<file path="src/rtl/inst_fetch_unit.sv">
// Multi-word instruction fetch unit: assembles INST_WORDS memory words into one
// bundle using a req/ack memory handshake, with decode backpressure, redirect
// and halt support.
module inst_fetch_unit #(
    parameter int unsigned            DATA_W     = 16,
    parameter int unsigned            ADDR_W     = 16,
    parameter int unsigned            INST_WORDS = 4,
    parameter logic [ADDR_W-1:0]      RESET_PC   = '0
) (
    input  logic                         clk,
    input  logic                         rst,
    output logic                         mem_req,
    output logic [ADDR_W-1:0]            mem_addr,
    input  logic                         mem_ack,
    input  logic [DATA_W-1:0]            mem_rdata,
    output logic                         inst_valid,
    input  logic                         inst_ready,
    output logic [INST_WORDS*DATA_W-1:0] inst_bundle,
    output logic [ADDR_W-1:0]            inst_pc,
    input  logic                         redirect,
    input  logic [ADDR_W-1:0]            redirect_pc,
    input  logic                         halt,
    output logic                         busy
);

    localparam int unsigned IDX_W    = (INST_WORDS > 1) ? $clog2(INST_WORDS) : 1;
    localparam int unsigned BUNDLE_W = INST_WORDS * DATA_W;

    typedef enum logic [1:0] {
        S_FETCH  = 2'd0,
        S_HOLD   = 2'd1,
        S_HALTED = 2'd2
    } state_t;

    state_t                  state_q;
    logic [ADDR_W-1:0]       fetch_ptr_q;
    logic [IDX_W-1:0]        word_idx_q;
    logic [BUNDLE_W-1:0]     bundle_q;
    logic [ADDR_W-1:0]       inst_pc_q;
    logic                    last_word;

    assign last_word = (word_idx_q == IDX_W'(INST_WORDS - 1));

    // Fetch sequencing: redirect overrides everything, then per-state progress.
    always_ff @(posedge clk or negedge rst) begin
        if (!rst) begin
            state_q     <= S_FETCH;
            fetch_ptr_q <= RESET_PC;
            word_idx_q  <= '0;
            bundle_q    <= '0;
            inst_pc_q   <= RESET_PC;
        end else if (redirect) begin
            // Any ack in this cycle belongs to the abandoned stream and is dropped.
            state_q     <= S_FETCH;
            fetch_ptr_q <= redirect_pc;
            word_idx_q  <= '0;
        end else begin
            case (state_q)
                S_FETCH: begin
                    if (mem_ack) begin
                        bundle_q[int'(word_idx_q)*DATA_W +: DATA_W] <= mem_rdata;
                        fetch_ptr_q <= fetch_ptr_q + ADDR_W'(1);
                        if (word_idx_q == '0) begin
                            inst_pc_q <= fetch_ptr_q;
                        end
                        if (last_word) begin
                            word_idx_q <= '0;
                            state_q    <= S_HOLD;
                        end else begin
                            word_idx_q <= word_idx_q + IDX_W'(1);
                        end
                    end
                end
                S_HOLD: begin
                    // Halt is only looked at when decode takes the bundle.
                    if (inst_ready) begin
                        state_q <= halt ? S_HALTED : S_FETCH;
                    end
                end
                S_HALTED: begin
                    state_q <= S_HALTED;
                end
                default: begin
                    state_q <= S_FETCH;
                end
            endcase
        end
    end

    // Outputs decoded from registered state; reset forces the request low.
    assign mem_req     = rst && (state_q == S_FETCH);
    assign busy        = mem_req;
    assign mem_addr    = fetch_ptr_q;
    assign inst_valid  = (state_q == S_HOLD);
    assign inst_bundle = bundle_q;
    assign inst_pc     = inst_pc_q;

endmodule
</file>
<file path="config.mk">
export PLATFORM = ihp-sg13g2
export DESIGN_NAME = inst_fetch_unit
export DESIGN_NICKNAME = d
export VERILOG_FILES = /design/src/rtl/inst_fetch_unit.sv
export SDC_FILE = /design/constraint.sdc
export NUM_CORES = 1
export LEC_CHECK = 0
export CELL_PAD_IN_SITES_DETAIL_PLACEMENT = 0
export CELL_PAD_IN_SITES_GLOBAL_PLACEMENT = 1
export CORE_AREA = 20 20 155 131
export CTS_CLUSTER_DIAMETER = 40
export DETAILED_ROUTE_END_ITERATION = 7
export DIE_AREA = 0 0 175 151
export DONT_BUFFER_PORTS = 1
export GPL_ROUTABILITY_DRIVEN = 0
export GPL_TIMING_DRIVEN = 0
export HOLD_SLACK_MARGIN = 0.05
export PLACE_DENSITY = 0.85
export SLEW_MARGIN = 20
export SYNTH_ARGS = -nofsm -noshare
export SYNTH_HDL_FRONTEND = slang
export SYNTH_SLANG_ARGS = --single-unit
export TNS_END_PERCENT = 5
</file>
<file path="constraint.sdc">
create_clock -name clk -period 3.15 [get_ports clk]
set_input_delay 0.315 -clock clk [delete_from_list [all_inputs] [get_ports clk]]
set_output_delay 0.315 -clock clk [all_outputs]
set_load 0.005 [all_outputs]
</file>
* Word level (Yosys, flattened, before mapping)
Index checks and enable logic that the tools add are counted.
** Word-level totals
- Register bits after elaboration :: 100
- Latch bits :: 0
- RAM bits :: 0
- ROM bits :: 0
- Input bits :: 38
- Output and inout bits :: 99
- Logic and storage cells :: 40
- Memories kept :: 0
** Operators by class
- Add/sub/neg operators :: 3
- Multipliers :: 0
- Divide/modulo/power cells :: 0
- Magnitude comparators :: 0
- Equality and inequality tests :: 6
- Shifts and indexed selects :: 2
- Muxes and demuxes :: 14
- Bitwise operators :: 1
- Reduce and logical (&&, ||, !) cells :: 9
** Operator list (count)
- bitwise mux 64 bit :: 1
- variable shift 16 x 34 -> 64 bit (first input constant) :: 1
- indexed part select 16 x 34 -> 64 bit :: 1
- 2-to-1 mux 16 bit :: 3
- negator 6 -> 34 bit :: 1
- 2-to-1 mux 2 bit :: 9
- adder 16 x 1 -> 16 bit (second input constant) :: 1
- != test 3 bit (second input constant) :: 2
- one-hot mux 2 bit (3 select lines) :: 1
- AND reduction 3 bit :: 2
- == test 2 bit (second input constant) :: 2
- logical NOT 2 bit :: 2
- AND reduction 4 bit :: 1
- nonzero test 2 bit :: 2
- != test 3 x 1 -> 1 bit (second input constant) :: 1
- adder 2 x 1 -> 2 bit (second input constant) :: 1
- == test 2 x 1 -> 1 bit (second input constant) :: 1
- AND reduction 2 bit :: 1
- logical AND 1 bit :: 1
- NOT 1 bit :: 1

* Depth between registers and ports, before layout
Gate-level depths: netlist (run 1).
- Depth after elaboration :: 5
- Gate-level depth with buffers :: 6
- Depth with buffers taken out :: 4

* Least setup slack after synthesis (run 1)
No wires, ideal clock.
- Path kind :: input-to-reg
- Start :: input redirect
- End :: register bundle_q[22] (netlist: inst_bundle[22])
- Library setup time :: 122 ps
- Arrival :: 1043 ps
- Data required time :: 3028 ps
- Setup slack :: 1986 ps
- Cell stages on the path :: 4
- Buffers on the path :: 2
- Cells stage by stage :: buf_8 -> nor4_2 -> buf_8 -> mux2_1
** On the way
- Cells in the longest elaborated chain, start to end :: 2
** Ends and longest elaborated chain
- start: declaration :: RTL line 20 : input logic redirect,
- NOT 1 bit (no source line)
- AND reduction 3 bit (no source line)
- end signal: indexed assignment :: RTL line 61 : bundle_q[int'(word_idx_q)*DATA_W +: DATA_W] <= mem_rdata;
- end: declaration :: RTL line 38 : logic [BUNDLE_W-1:0] bundle_q;
No other way between the ends.
A chain may end at the register's enable or synchronous reset.

* Final worst setup path (run 1)
- Start :: register state_q[0]
- End :: register bundle_q[26] (netlist: inst_bundle[26])
** On the way
- Cells in the longest elaborated chain, start to end :: 2
** Ends and longest elaborated chain
- start: declaration :: RTL line 35 : state_t state_q;
- start signal: assignment :: RTL line 77 : state_q <= halt ? S_HALTED : S_FETCH;
- logical NOT 2 bit :: RTL line 58 : case (state_q)
- AND reduction 3 bit (no source line)
No other way between the ends.

==> impl_metrics.csv, run 1 <==
group,metric,value,unit
timing,fmax,0.592,GHz
pwr,p_int,0.00272,W
timing,max-slew-margin-rel,0.782,
placed_design,dpl.cell_count,325,
route,vias_per_cell,6.93,
final_layout,area_delta_synth_final,7.56,%
pwr,p_leak,430,nW
status,status,"complete, but fails checks",
floorplanning,die_area,26400,sq um
cts,cts-htree-levels,4,
floorplanning,fp-row-count,28,
setup_path,arrival,1.91,ns
logic_synthesis,synth.area.top_cells,"dfrbpq_1 (63%), mux2_1 (17%), o21ai_1 (2.0%), nand3_1 (1.9%), nand2_1 (1.8%)",
placed_design,hpwl,11100,um
global_route,antenna_found_initial,0,
route,wl_metal3,7170,um
timing,timing.final.crit_period,1.69,ns
floorplanning,tap_cells,0,
cts,cts.path.max_buffers,2,
cts,cts.repair.resized,0,
setup_path,crit_fanout,8,
final_layout,nNetsFinal,384,
final_layout,num_antenna_cells,0,
route,drtIter0Drc,195,
route,routed_wl,14700,um
setup_path,rr_worst_depth,6,
timing,skew,0.00403,ns
logic_synthesis,yosysUniqueCellTypes,28,
setup_path,r2r_end,"inst_bundle[26]",
final_layout,drive_gt1_frac,0.104,
placed_design,port_buffers,0,
timing,finalCritPeriodShare,0.536,
logic_synthesis,synth.most_common_cell,"dfrbpq_1",
setup_path,cp-start-kind,"flop",
setup_path,crit_path_end_kind,"flop",
route,first_pass_iters,4,
timing,setup-violations-final,0,
logic_synthesis,syn_area,7730,sq um
route,wl_metal2,7420,um
timing,tightest_slew,0.546,ns
pwr,power.density,396,nW/um^2
global_route,grt_pass1_wl,21500,um
logic_synthesis,syn_area_per_cell,24.8,sq um
pwr,switching_share,0.174,
logic_synthesis,syn_nets,350,
cts,clk_latency,0.34,ns
floorplanning,pin_count,137,
logic_synthesis,synthCells,312,
timing,drv_fanout,1,
timing,rsz0062_at_grt,"no",
timing,slew_violations,0,
pwr,p_sw,0.000574,W
timing,fin_setup_tns,0,ns
floorplanning,die_h,151,um
floorplanning,die_w,175,um
logic_synthesis,netlist.area_leader.share,0.634,
job,maxCapViolations,0,
logic_synthesis,synth-seq-area-share,0.634,
logic_synthesis,synth_top_cell_by_area,"dfrbpq_1",
pwr,irDropWorstVdd,0.00239,V
route,wl_metal4,79,um
global_route,track_usage,0.0755,
cts,cts.sinks,100,
logic_synthesis,yosysWarnings,1,
final_layout,final_cells,356,
timing,finalHoldViolCount,0,
cts,cts_tree,"built",
pwr,clockPowerShare,0.217,
status,violations,"fanout limit",
cts,path_clk_slew,0.04,ns
pwr,seqPwrFrac,0.706,
cts,cts_root_buf,"buf_4",
route,via_count,2468,
global_route,grt_overflow_total,0,
global_route,grt_pass1_vias,2695,
setup_path,r2r_slack,1.46,ns
floorplanning,core-area,14200,sq um
hold_path,min_path_type,"input pin to asynchronous set/reset pin",
route,drc,0,
setup_path,cp.required,3.37,ns
route,post_drt_wl_per_cell,41.2,um
setup_path,critPathKind,"flop to flop",
logic_synthesis,synth_top_flop_cell,"dfrbpq_1",
setup_path,timing.rr.start,"state_q[0]",
floorplanning,initial_utilization,0.543,
cts,cts-buffers-inserted,17,
route,ant_nets,0,
pwr,pwr-share-comb,0.077,
logic_synthesis,synthTopCellsByCount,"dfrbpq_1 (100), mux2_1 (74), nand2_1 (19)",
logic_synthesis,ys_ff_latch,100,
global_route,grt_max_degree,102,
==> per-layer routing <==
layer,track usage,vias up,share of wire
Metal1,-,1269,-
Metal2,0.178,1179,0.51
Metal3,0.130,20,0.49
Metal4,0,0,0.0054
Metal5,0,-,0
==> metrics by stage <==
stage	power (W)	worst slack (ns)	hold slack, ns	utilization	cell area (sq um)
2_1_floorplan	0.00248	1.99	0.307	-	7730
3_3_place_gp	0.00259	1.71	0.322	0.543	7730
3_5_place_dp	0.00261	1.32	0.330	0.550	7820
4_1_cts	0.00332	1.41	0.0558	0.582	8280
5_1_grt	0.00340	1.32	0.0525	0.584	8310
6_report	0.00329	1.46	0.0754	0.584	8310
==> power by group through the flow <==
stage	Sequential [W]	Clock (W)	Combinational, W
after global placement	0.00235	0	0.000238
after global routing	0.00236	0.000772	0.000273
final	0.00233	0.000715	0.000252
after detailed placement	0.00236	0	0.000253
after CTS	0.00234	0.000727	0.000252
after floorplan	0.00226	0	0.000222
==> worst max-delay path, stage by stage (launching register included) <==
cell and delay, ns:
dfrbpq_1 0.20, nor2_2 0.18, nand2_2 0.11, nor4_2 0.44
buf_8 0.20, buf_1 0.23, mux2_1 0.22
==> cells by family (layout without fill, tap and decap cells) <==
logic type                Yosys count  count (layout)  synth area share
DFF                               100             100             0.634
and+or+nand+nor                    83              83             0.105
muxes                              80              80             0.189
buffers and inverters              21              65            0.0319
AOI/OAI and AO/OA                  19              19            0.0225
xor gates and xnor gates            9               9            0.0169
==> what timing repair did <==
action / in CTS / in global routing
hold endpoints to repair: 0 / 2
setup buffers: 0 / 0
endpoints found under the setup margin: 0 / 0
hold buffers: 0 / 2
==> sequential cells by signal, summed over array words and instances, names as in the netlist <==
| signal | flops |
|---|---|
| mem_addr | 16 |
| inst_bundle | 64 |
| state_q | 2 |
| inst_pc | 16 |
| word_idx_q | 2 |
==> layout make-up <==
type                            instances  area [sq um]
Inverter                                4          21.8
Clock buffer                           17           392
Multi-Input combinational cell        191          2580
Buffer                                 17           225
Clock inverter                         12          65.3
Timing Repair Buffer                   15           127
Sequential cell                       100          4900
Fill cell                             666          5910
==> layout by cell type, fill, tap and decap left out, types with 5 or more instances in the layout <==
master / count
and2_1: 5
buf_1: 20
buf_8: 21
dfrbpq_1: 100
inv_1: 16
mux2_1: 74
mux2_2: 6
nand2_1: 19
nand3_1: 16
nand4_1: 9
nor2b_1: 10
o21ai_1: 17
or4_1: 9
xor2_1: 5
==> worst max-delay path by stage <==
| stage | start | endpoint | cells past startpoint |
|---|---|---|---|
| 2_1_floorplan | redirect | inst_bundle[22] | 4 |
| 3_3_place_gp | state_q[0] | inst_bundle[26] | 5 |
| 3_5_place_dp | redirect | inst_bundle[28] | 6 |
| 4_1_cts | state_q[1] | inst_bundle[28] | 6 |
| 5_1_grt | state_q[0] | inst_bundle[27] | 6 |
| 6_report | state_q[0] | inst_bundle[26] | 6 |
Note: power is estimated with default switching activity, not from simulation.
==> inputs of run 2 (changes only) <==
--- a/config.mk
+++ b/config.mk
@@ -5,17 +5,18 @@
 export SDC_FILE = /design/constraint.sdc
 export NUM_CORES = 1
 export LEC_CHECK = 0
+export ABC_AREA = 1
 export CELL_PAD_IN_SITES_DETAIL_PLACEMENT = 0
 export CELL_PAD_IN_SITES_GLOBAL_PLACEMENT = 1
-export CORE_AREA = 20 20 155 131
+export CORE_AREA = 20 20 170 143
 export CTS_CLUSTER_DIAMETER = 40
 export DETAILED_ROUTE_END_ITERATION = 7
-export DIE_AREA = 0 0 175 151
+export DIE_AREA = 0 0 190 163
 export DONT_BUFFER_PORTS = 1
 export GPL_ROUTABILITY_DRIVEN = 0
 export GPL_TIMING_DRIVEN = 0
 export HOLD_SLACK_MARGIN = 0.05
-export PLACE_DENSITY = 0.85
+export PLACE_DENSITY = 0.75
 export SLEW_MARGIN = 20
 export SYNTH_ARGS = -nofsm -noshare
 export SYNTH_HDL_FRONTEND = slang
==> constraint.sdc (replaced) <==
create_clock -name clk -period 1.5 [get_ports clk]
set_input_delay 0.15 -clock clk [delete_from_list [all_inputs] [get_ports clk]]
set_output_delay 0.15 -clock clk [all_outputs]
set_load 0.005 [all_outputs]
==> impl_metrics.csv, run 2 <==
group,metric,value,unit
logic_synthesis,yosysUniqueCellTypes,22,
route,routed_wl,19200,um
timing,slew_violations,0,
pwr,power.density,823,nW/um^2
timing,finalCritPeriodShare,0.971,
setup_path,cp.required,1.68,ns
logic_synthesis,synth.area.top_cells,"dfrbpq_1 (65%), nand2_1 (11%), o21ai_1 (10%), inv_1 (3.3%), nand3_1 (3.0%)",
floorplanning,die_area,31000,sq um
job,maxCapViolations,0,
cts,cts.path.max_buffers,2,
setup_path,arrival,1.63,ns
setup_path,cpPeakStageDelay,0.22,ns
logic_synthesis,synthTopCellsByCount,"nand2_1 (115), dfrbpq_1 (100), o21ai_1 (86)",
route,first_pass_iters,4,
route,drc,0,
logic_synthesis,syn_area,7570,sq um
logic_synthesis,yosysWarnings,1,
global_route,grt_overflow_total,0,
final_layout,drive_gt1_frac,0.103,
floorplanning,core-area,17500,sq um
route,wl_metal4,339,um
cts,cts_root_buf,"buf_8",
timing,rsz0062_at_grt,"yes",
cts,clk_latency,0.30,ns
global_route,grt_pass1_wl,26800,um
setup_path,cp-start-kind,"flop",
placed_design,hpwl,13700,um
timing,fmax,0.687,GHz
global_route,grt_max_degree,45,
status,violations,"fanout limit",
pwr,p_leak,579,nW
setup_path,critPathKind,"flop to flop",
final_layout,final_cell_mix,"nand2_1 (113), dfrbpq_1 (96), o21ai_1 (86)",
setup_path,slowest_stage,"dfrbpq_2",
logic_synthesis,synth-seq-area-share,0.647,
global_route,grt_pass1_vias,3486,
setup_path,crit_fanout,4,
final_layout,final_common_cell,"nand2_1",
global_route,antenna_found_initial,0,
pwr,finalPower,0.00776,W
floorplanning,fp-row-count,31,
floorplanning,die_w,190,um
timing,skew,0.00456,ns
final_layout,largest_register_ffs,64,
setup_path,critPathMostFrequentCell,"nor3_2",
timing,drv_fanout,1,
logic_synthesis,synth_top_cell_by_area,"dfrbpq_1",
cts,cts-htree-levels,4,
route,wl_metal3,9260,um
final_layout,area_delta_synth_final,24.5,%
floorplanning,initial_utilization,0.431,
cts,cts_tree,"built",
logic_synthesis,ys_ff_latch,100,
global_route,track_usage,0.0803,
setup_path,crit_path_end_kind,"flop",
route,wl_metal2,9570,um
timing,tightest_slew,0.304,ns
logic_synthesis,synth.most_common_cell,"nand2_1",
timing,timing.final.crit_period,1.46,ns
timing,finalHoldViolCount,0,
logic_synthesis,syn_nets,471,
route,via_count,3359,
floorplanning,die_h,163,um
hold_path,min_path_type,"input pin to flop",
placed_design,port_buffers,0,
timing,hold_ws,0.0894,ns
status,status,"complete, but fails checks",
logic_synthesis,syn_area_per_cell,17.5,sq um
cts,cts-buffers-inserted,17,
setup_path,path_cells,"nand2_2 > nor3_2 > nand4_1 > buf_4 > nor3_2 > nand4_1 > nor3_2 > inv_1 > buf_1 > nand2_1 > o21ai_1",
route,drtIter0Drc,164,
timing,setup-violations-final,0,
timing,max-slew-margin-rel,0.879,
logic_synthesis,netlist.area_leader.share,0.647,
route,vias_per_cell,6.15,
logic_synthesis,synth_top_flop_cell,"dfrbpq_1",
logic_synthesis,synthCells,433,
floorplanning,pin_count,137,
cts,cts.sinks,100,
route,ant_nets,0,
route,highest_layer,"Metal4",
final_layout,num_antenna_cells,0,
route,post_drt_wl_per_cell,35.1,um
final_layout,nNetsFinal,574,
cts,path_clk_slew,0.03,ns
floorplanning,tap_cells,0,
pwr,irDropWorstVdd,0.00880,V
timing,fin_setup_tns,0,ns
## run 2: area by class of cell
type	count	area, sq um
sequential	100	4910
clock inverter	12	65.3
buffer	23	200
clock buffer	17	749
inverter	47	261
multi-input combinational	263	2240
timing repair buffer	84	1010
fill	935	8120
## run 2: what timing repair did
item / 4_1_cts / 5_1_grt
setup buffers: 4 / 5
hold buffers: 37 / 0
setup endpoints to repair: 76 / 59
pin swaps: 1 / 4
resized for setup: 17 / 16
hold endpoints to repair: 119 / 0
## run 2: routing by layer
| layer | up-vias | track usage |
|---|---|---|
| Metal5 | - | 0 |
| Metal4 | 0 | 0 |
| Metal3 | 69 | 0.138 |
| Metal2 | 1584 | 0.190 |
| Metal1 | 1706 | - |
## run 2: power breakdown
group / internal (W) / switching (W)
clock: 0.00162 / 0.000818
sequential: 0.00439 / 0.000342
combinational: 0.000260 / 0.000329
## run 2: path summary, 6_finish.rpt
| check | to | slack (ns) | depth (start not counted) | start |
|---|---|---|---|---|
| max in group asynchronous | inst_bundle[47] | 0.50 | 4 | rst |
| worst min-delay path | mem_addr[10] | 0.09 | 3 | redirect |
| worst max register to register | mem_addr[13] | 0.04 | 11 | mem_addr[1] |
| worst min register to register | inst_pc[9] | 0.30 | 2 | inst_pc[9] |
| min in group asynchronous | inst_bundle[5] | 0.66 | 2 | rst |
| worst max-delay path | mem_addr[13] | 0.04 | 11 | mem_addr[1] |
## run 2: worst max-delay path, delay by kind of cell, from the launching register on
family | cells | cell delay, ns
simple gates | 7 | 0.78
buf+inv | 3 | 0.27
compound gates | 1 | 0.05
flops | 1 | 0.22
## run 2: stage by stage
step / instances / setup slack, ns / cell area (sq um) / utilization
floorplan: 433 / 0.132 / 7570 / -
global placement: 433 / -0.220 / 7570 / 0.431
detailed placement: 454 / -0.436 / 7720 / 0.440
CTS: 524 / 0.00458 / 9230 / 0.526
global route: 546 / -0.0944 / 9430 / 0.537
finish: 546 / 0.0441 / 9430 / 0.537
## run 2: kinds of logic after synthesis
group                  synth area share
buffers and inverters            0.0597
AO/OA/AOI/OAI                     0.114
flip-flops                        0.647
XOR/XNOR                        0.00383
AND/OR/NAND/NOR                   0.173
multiplexers                    0.00240
==> inputs of run 3 (changes only) <==
--- a/config.mk
+++ b/config.mk
@@ -17,6 +17,7 @@
 export GPL_TIMING_DRIVEN = 0
 export HOLD_SLACK_MARGIN = 0.05
 export PLACE_DENSITY = 0.75
+export REMOVE_ABC_BUFFERS = 1
 export SLEW_MARGIN = 20
 export SYNTH_ARGS = -nofsm -noshare
 export SYNTH_HDL_FRONTEND = slang
==> impl_metrics.csv, run 3 (synthesis gave the netlist of run 2 again) <==
group,metric,value,unit
global_route,antenna_found_initial,0,
final_layout,final_cells,525,
timing,fin_setup_tns,0,ns
route,post_drt_wl_per_cell,33.1,um
global_route,track_usage,0.0754,
global_route,grt_pass1_wl,25800,um
timing,max-slew-margin-rel,0.688,
placed_design,hpwl,12300,um
global_route,grt_max_degree,102,
placed_design,dpl.cell_count,441,
final_layout,regArea,4910,sq um
setup_path,arrival,1.64,ns
final_layout,drive_gt1_frac,0.101,
cts,clk_latency,0.29,ns
final_layout,final_common_cell,"nand2_1",
timing,drv_fanout,2,
setup_path,cp.required,1.68,ns
cts,cts_root_buf,"buf_8",
floorplanning,die_h,163,um
setup_path,crit_path_end_kind,"flop",
floorplanning,tap_cells,0,
floorplanning,fp-row-count,31,
global_route,grt_overflow_total,0,
cts,cts-buffers-inserted,17,
final_layout,largest_register_ffs,64,
timing,rsz0062_at_grt,"yes",
timing,hold_ws,-0.0244,ns
pwr,power.density,824,nW/um^2
placed_design,port_buffers,0,
final_layout,final_cell_area,9340,sq um
timing,finalCritPeriodShare,0.980,
final_layout,final_cell_mix,"nand2_1 (113), dfrbpq_1 (96), o21ai_1 (86)",
pwr,p_leak,580,nW
route,drtIter0Drc,160,
route,via_count,3221,
route,wl_metal3,7540,um
timing,fmax,0.681,GHz
setup_path,cp-start-kind,"flop",
setup_path,critPathKind,"flop to flop",
cts,cts.sinks,100,
cts,cts-htree-levels,4,
timing,skew,0.00316,ns
status,violations,"hold timing, fanout limit",
cts,path_clk_slew,0.03,ns
pwr,finalPower,0.00769,W
job,maxCapViolations,0,
floorplanning,initial_utilization,0.431,
timing,tightest_slew,0.783,ns
route,drc,0,
final_layout,multi_input_area,2240,sq um
route,wl_metal2,9680,um
final_layout,area_delta_synth_final,23.4,%
floorplanning,pin_count,137,
global_route,grt_pass1_vias,3441,
route,highest_layer,"Metal4",
hold_path,min_path_type,"input pin to asynchronous set/reset pin",
final_layout,fillers,959,
placed_design,placed_area,7600,sq um
floorplanning,core-area,17500,sq um
floorplanning,die_w,190,um
final_layout,nNetsFinal,553,
cts,cts_tree,"built",
timing,finalHoldViolCount,10,
final_layout,num_antenna_cells,0,
floorplanning,die_area,31000,sq um
route,routed_wl,17400,um
timing,timing.final.crit_period,1.47,ns
route,wl_metal4,132,um
pwr,irDropWorstVdd,0.00994,V
route,vias_per_cell,6.14,
final_layout,fin_util,0.532,
route,ant_nets,0,
timing,slew_violations,0,
cts,cts.path.max_buffers,2,
status,status,"complete, but fails checks",
route,first_pass_iters,6,
setup_path,crit_fanout,4,
timing,setup-violations-final,0,
## run 3: area by class of cell
cell class | count | area share
clock buffer | 17 | 0.0802
clock inverter | 12 | 0.00699
inverter | 47 | 0.0278
multi-input combinational | 263 | 0.240
sequential | 100 | 0.525
timing repair buffer | 86 | 0.120
## run 3: metrics by stage
stage / hold slack, ns / setup WS [ns]
6_report: -0.0244 / 0.0306
5_1_grt: 0.0704 / -0.111
4_1_cts: -0.0175 / -0.0112
3_5_place_dp: 0.246 / -0.346
3_3_place_gp: 0.238 / -2.39
2_1_floorplan: 0.211 / -1.11
## run 3: worst max-delay path: stages (launching register included)
cell and delay, ns:
dfrbpq_2 0.21, nand2_2 0.09, nor3_2 0.14, nand4_1 0.11
buf_2 0.11, nor3_2 0.09, nand4_1 0.10, buf_2 0.11
nor3_2 0.14, nand2_2 0.10, nand2_2 0.04, nand3_1 0.07
nand2_1 0.04
## run 3: final timing paths
check,start,end,slack [ns],cells after the start
worst max-delay path,mem_addr[1],mem_addr[15],0.03,12
min in group clk,redirect,mem_addr[1],0.05,3
worst max register to register,mem_addr[1],mem_addr[15],0.03,12
worst min-delay path,rst,inst_bundle[31],-0.02,0
max in group asynchronous,rst,mem_addr[0],0.41,1
worst min register to register,inst_bundle[9],inst_bundle[9],0.30,2
## run 3: report_power, final
group          switching (W)  internal (W)
Clock               0.000799       0.00162
Combinational       0.000287      0.000261
Sequential          0.000339       0.00439
Total                0.00143       0.00627
## run 3: routing by layer
layer,vias to the layer above,track usage
Metal1,1665,-
Metal2,1535,0.194
Metal3,21,0.117
Metal4,0,0.000147
Metal5,-,0
## run 3: repair_timing
| item | 4_1_cts | 5_1_grt |
|---|---|---|
| pin swaps | 4 | 4 |
| cloned | 0 | 0 |
| endpoints found under the hold margin | 181 | 28 |
| resized for setup | 17 | 16 |
| setup buffers | 5 | 2 |
| endpoints found under the setup margin | 70 | 55 |
| hold buffers | 46 | 2 |
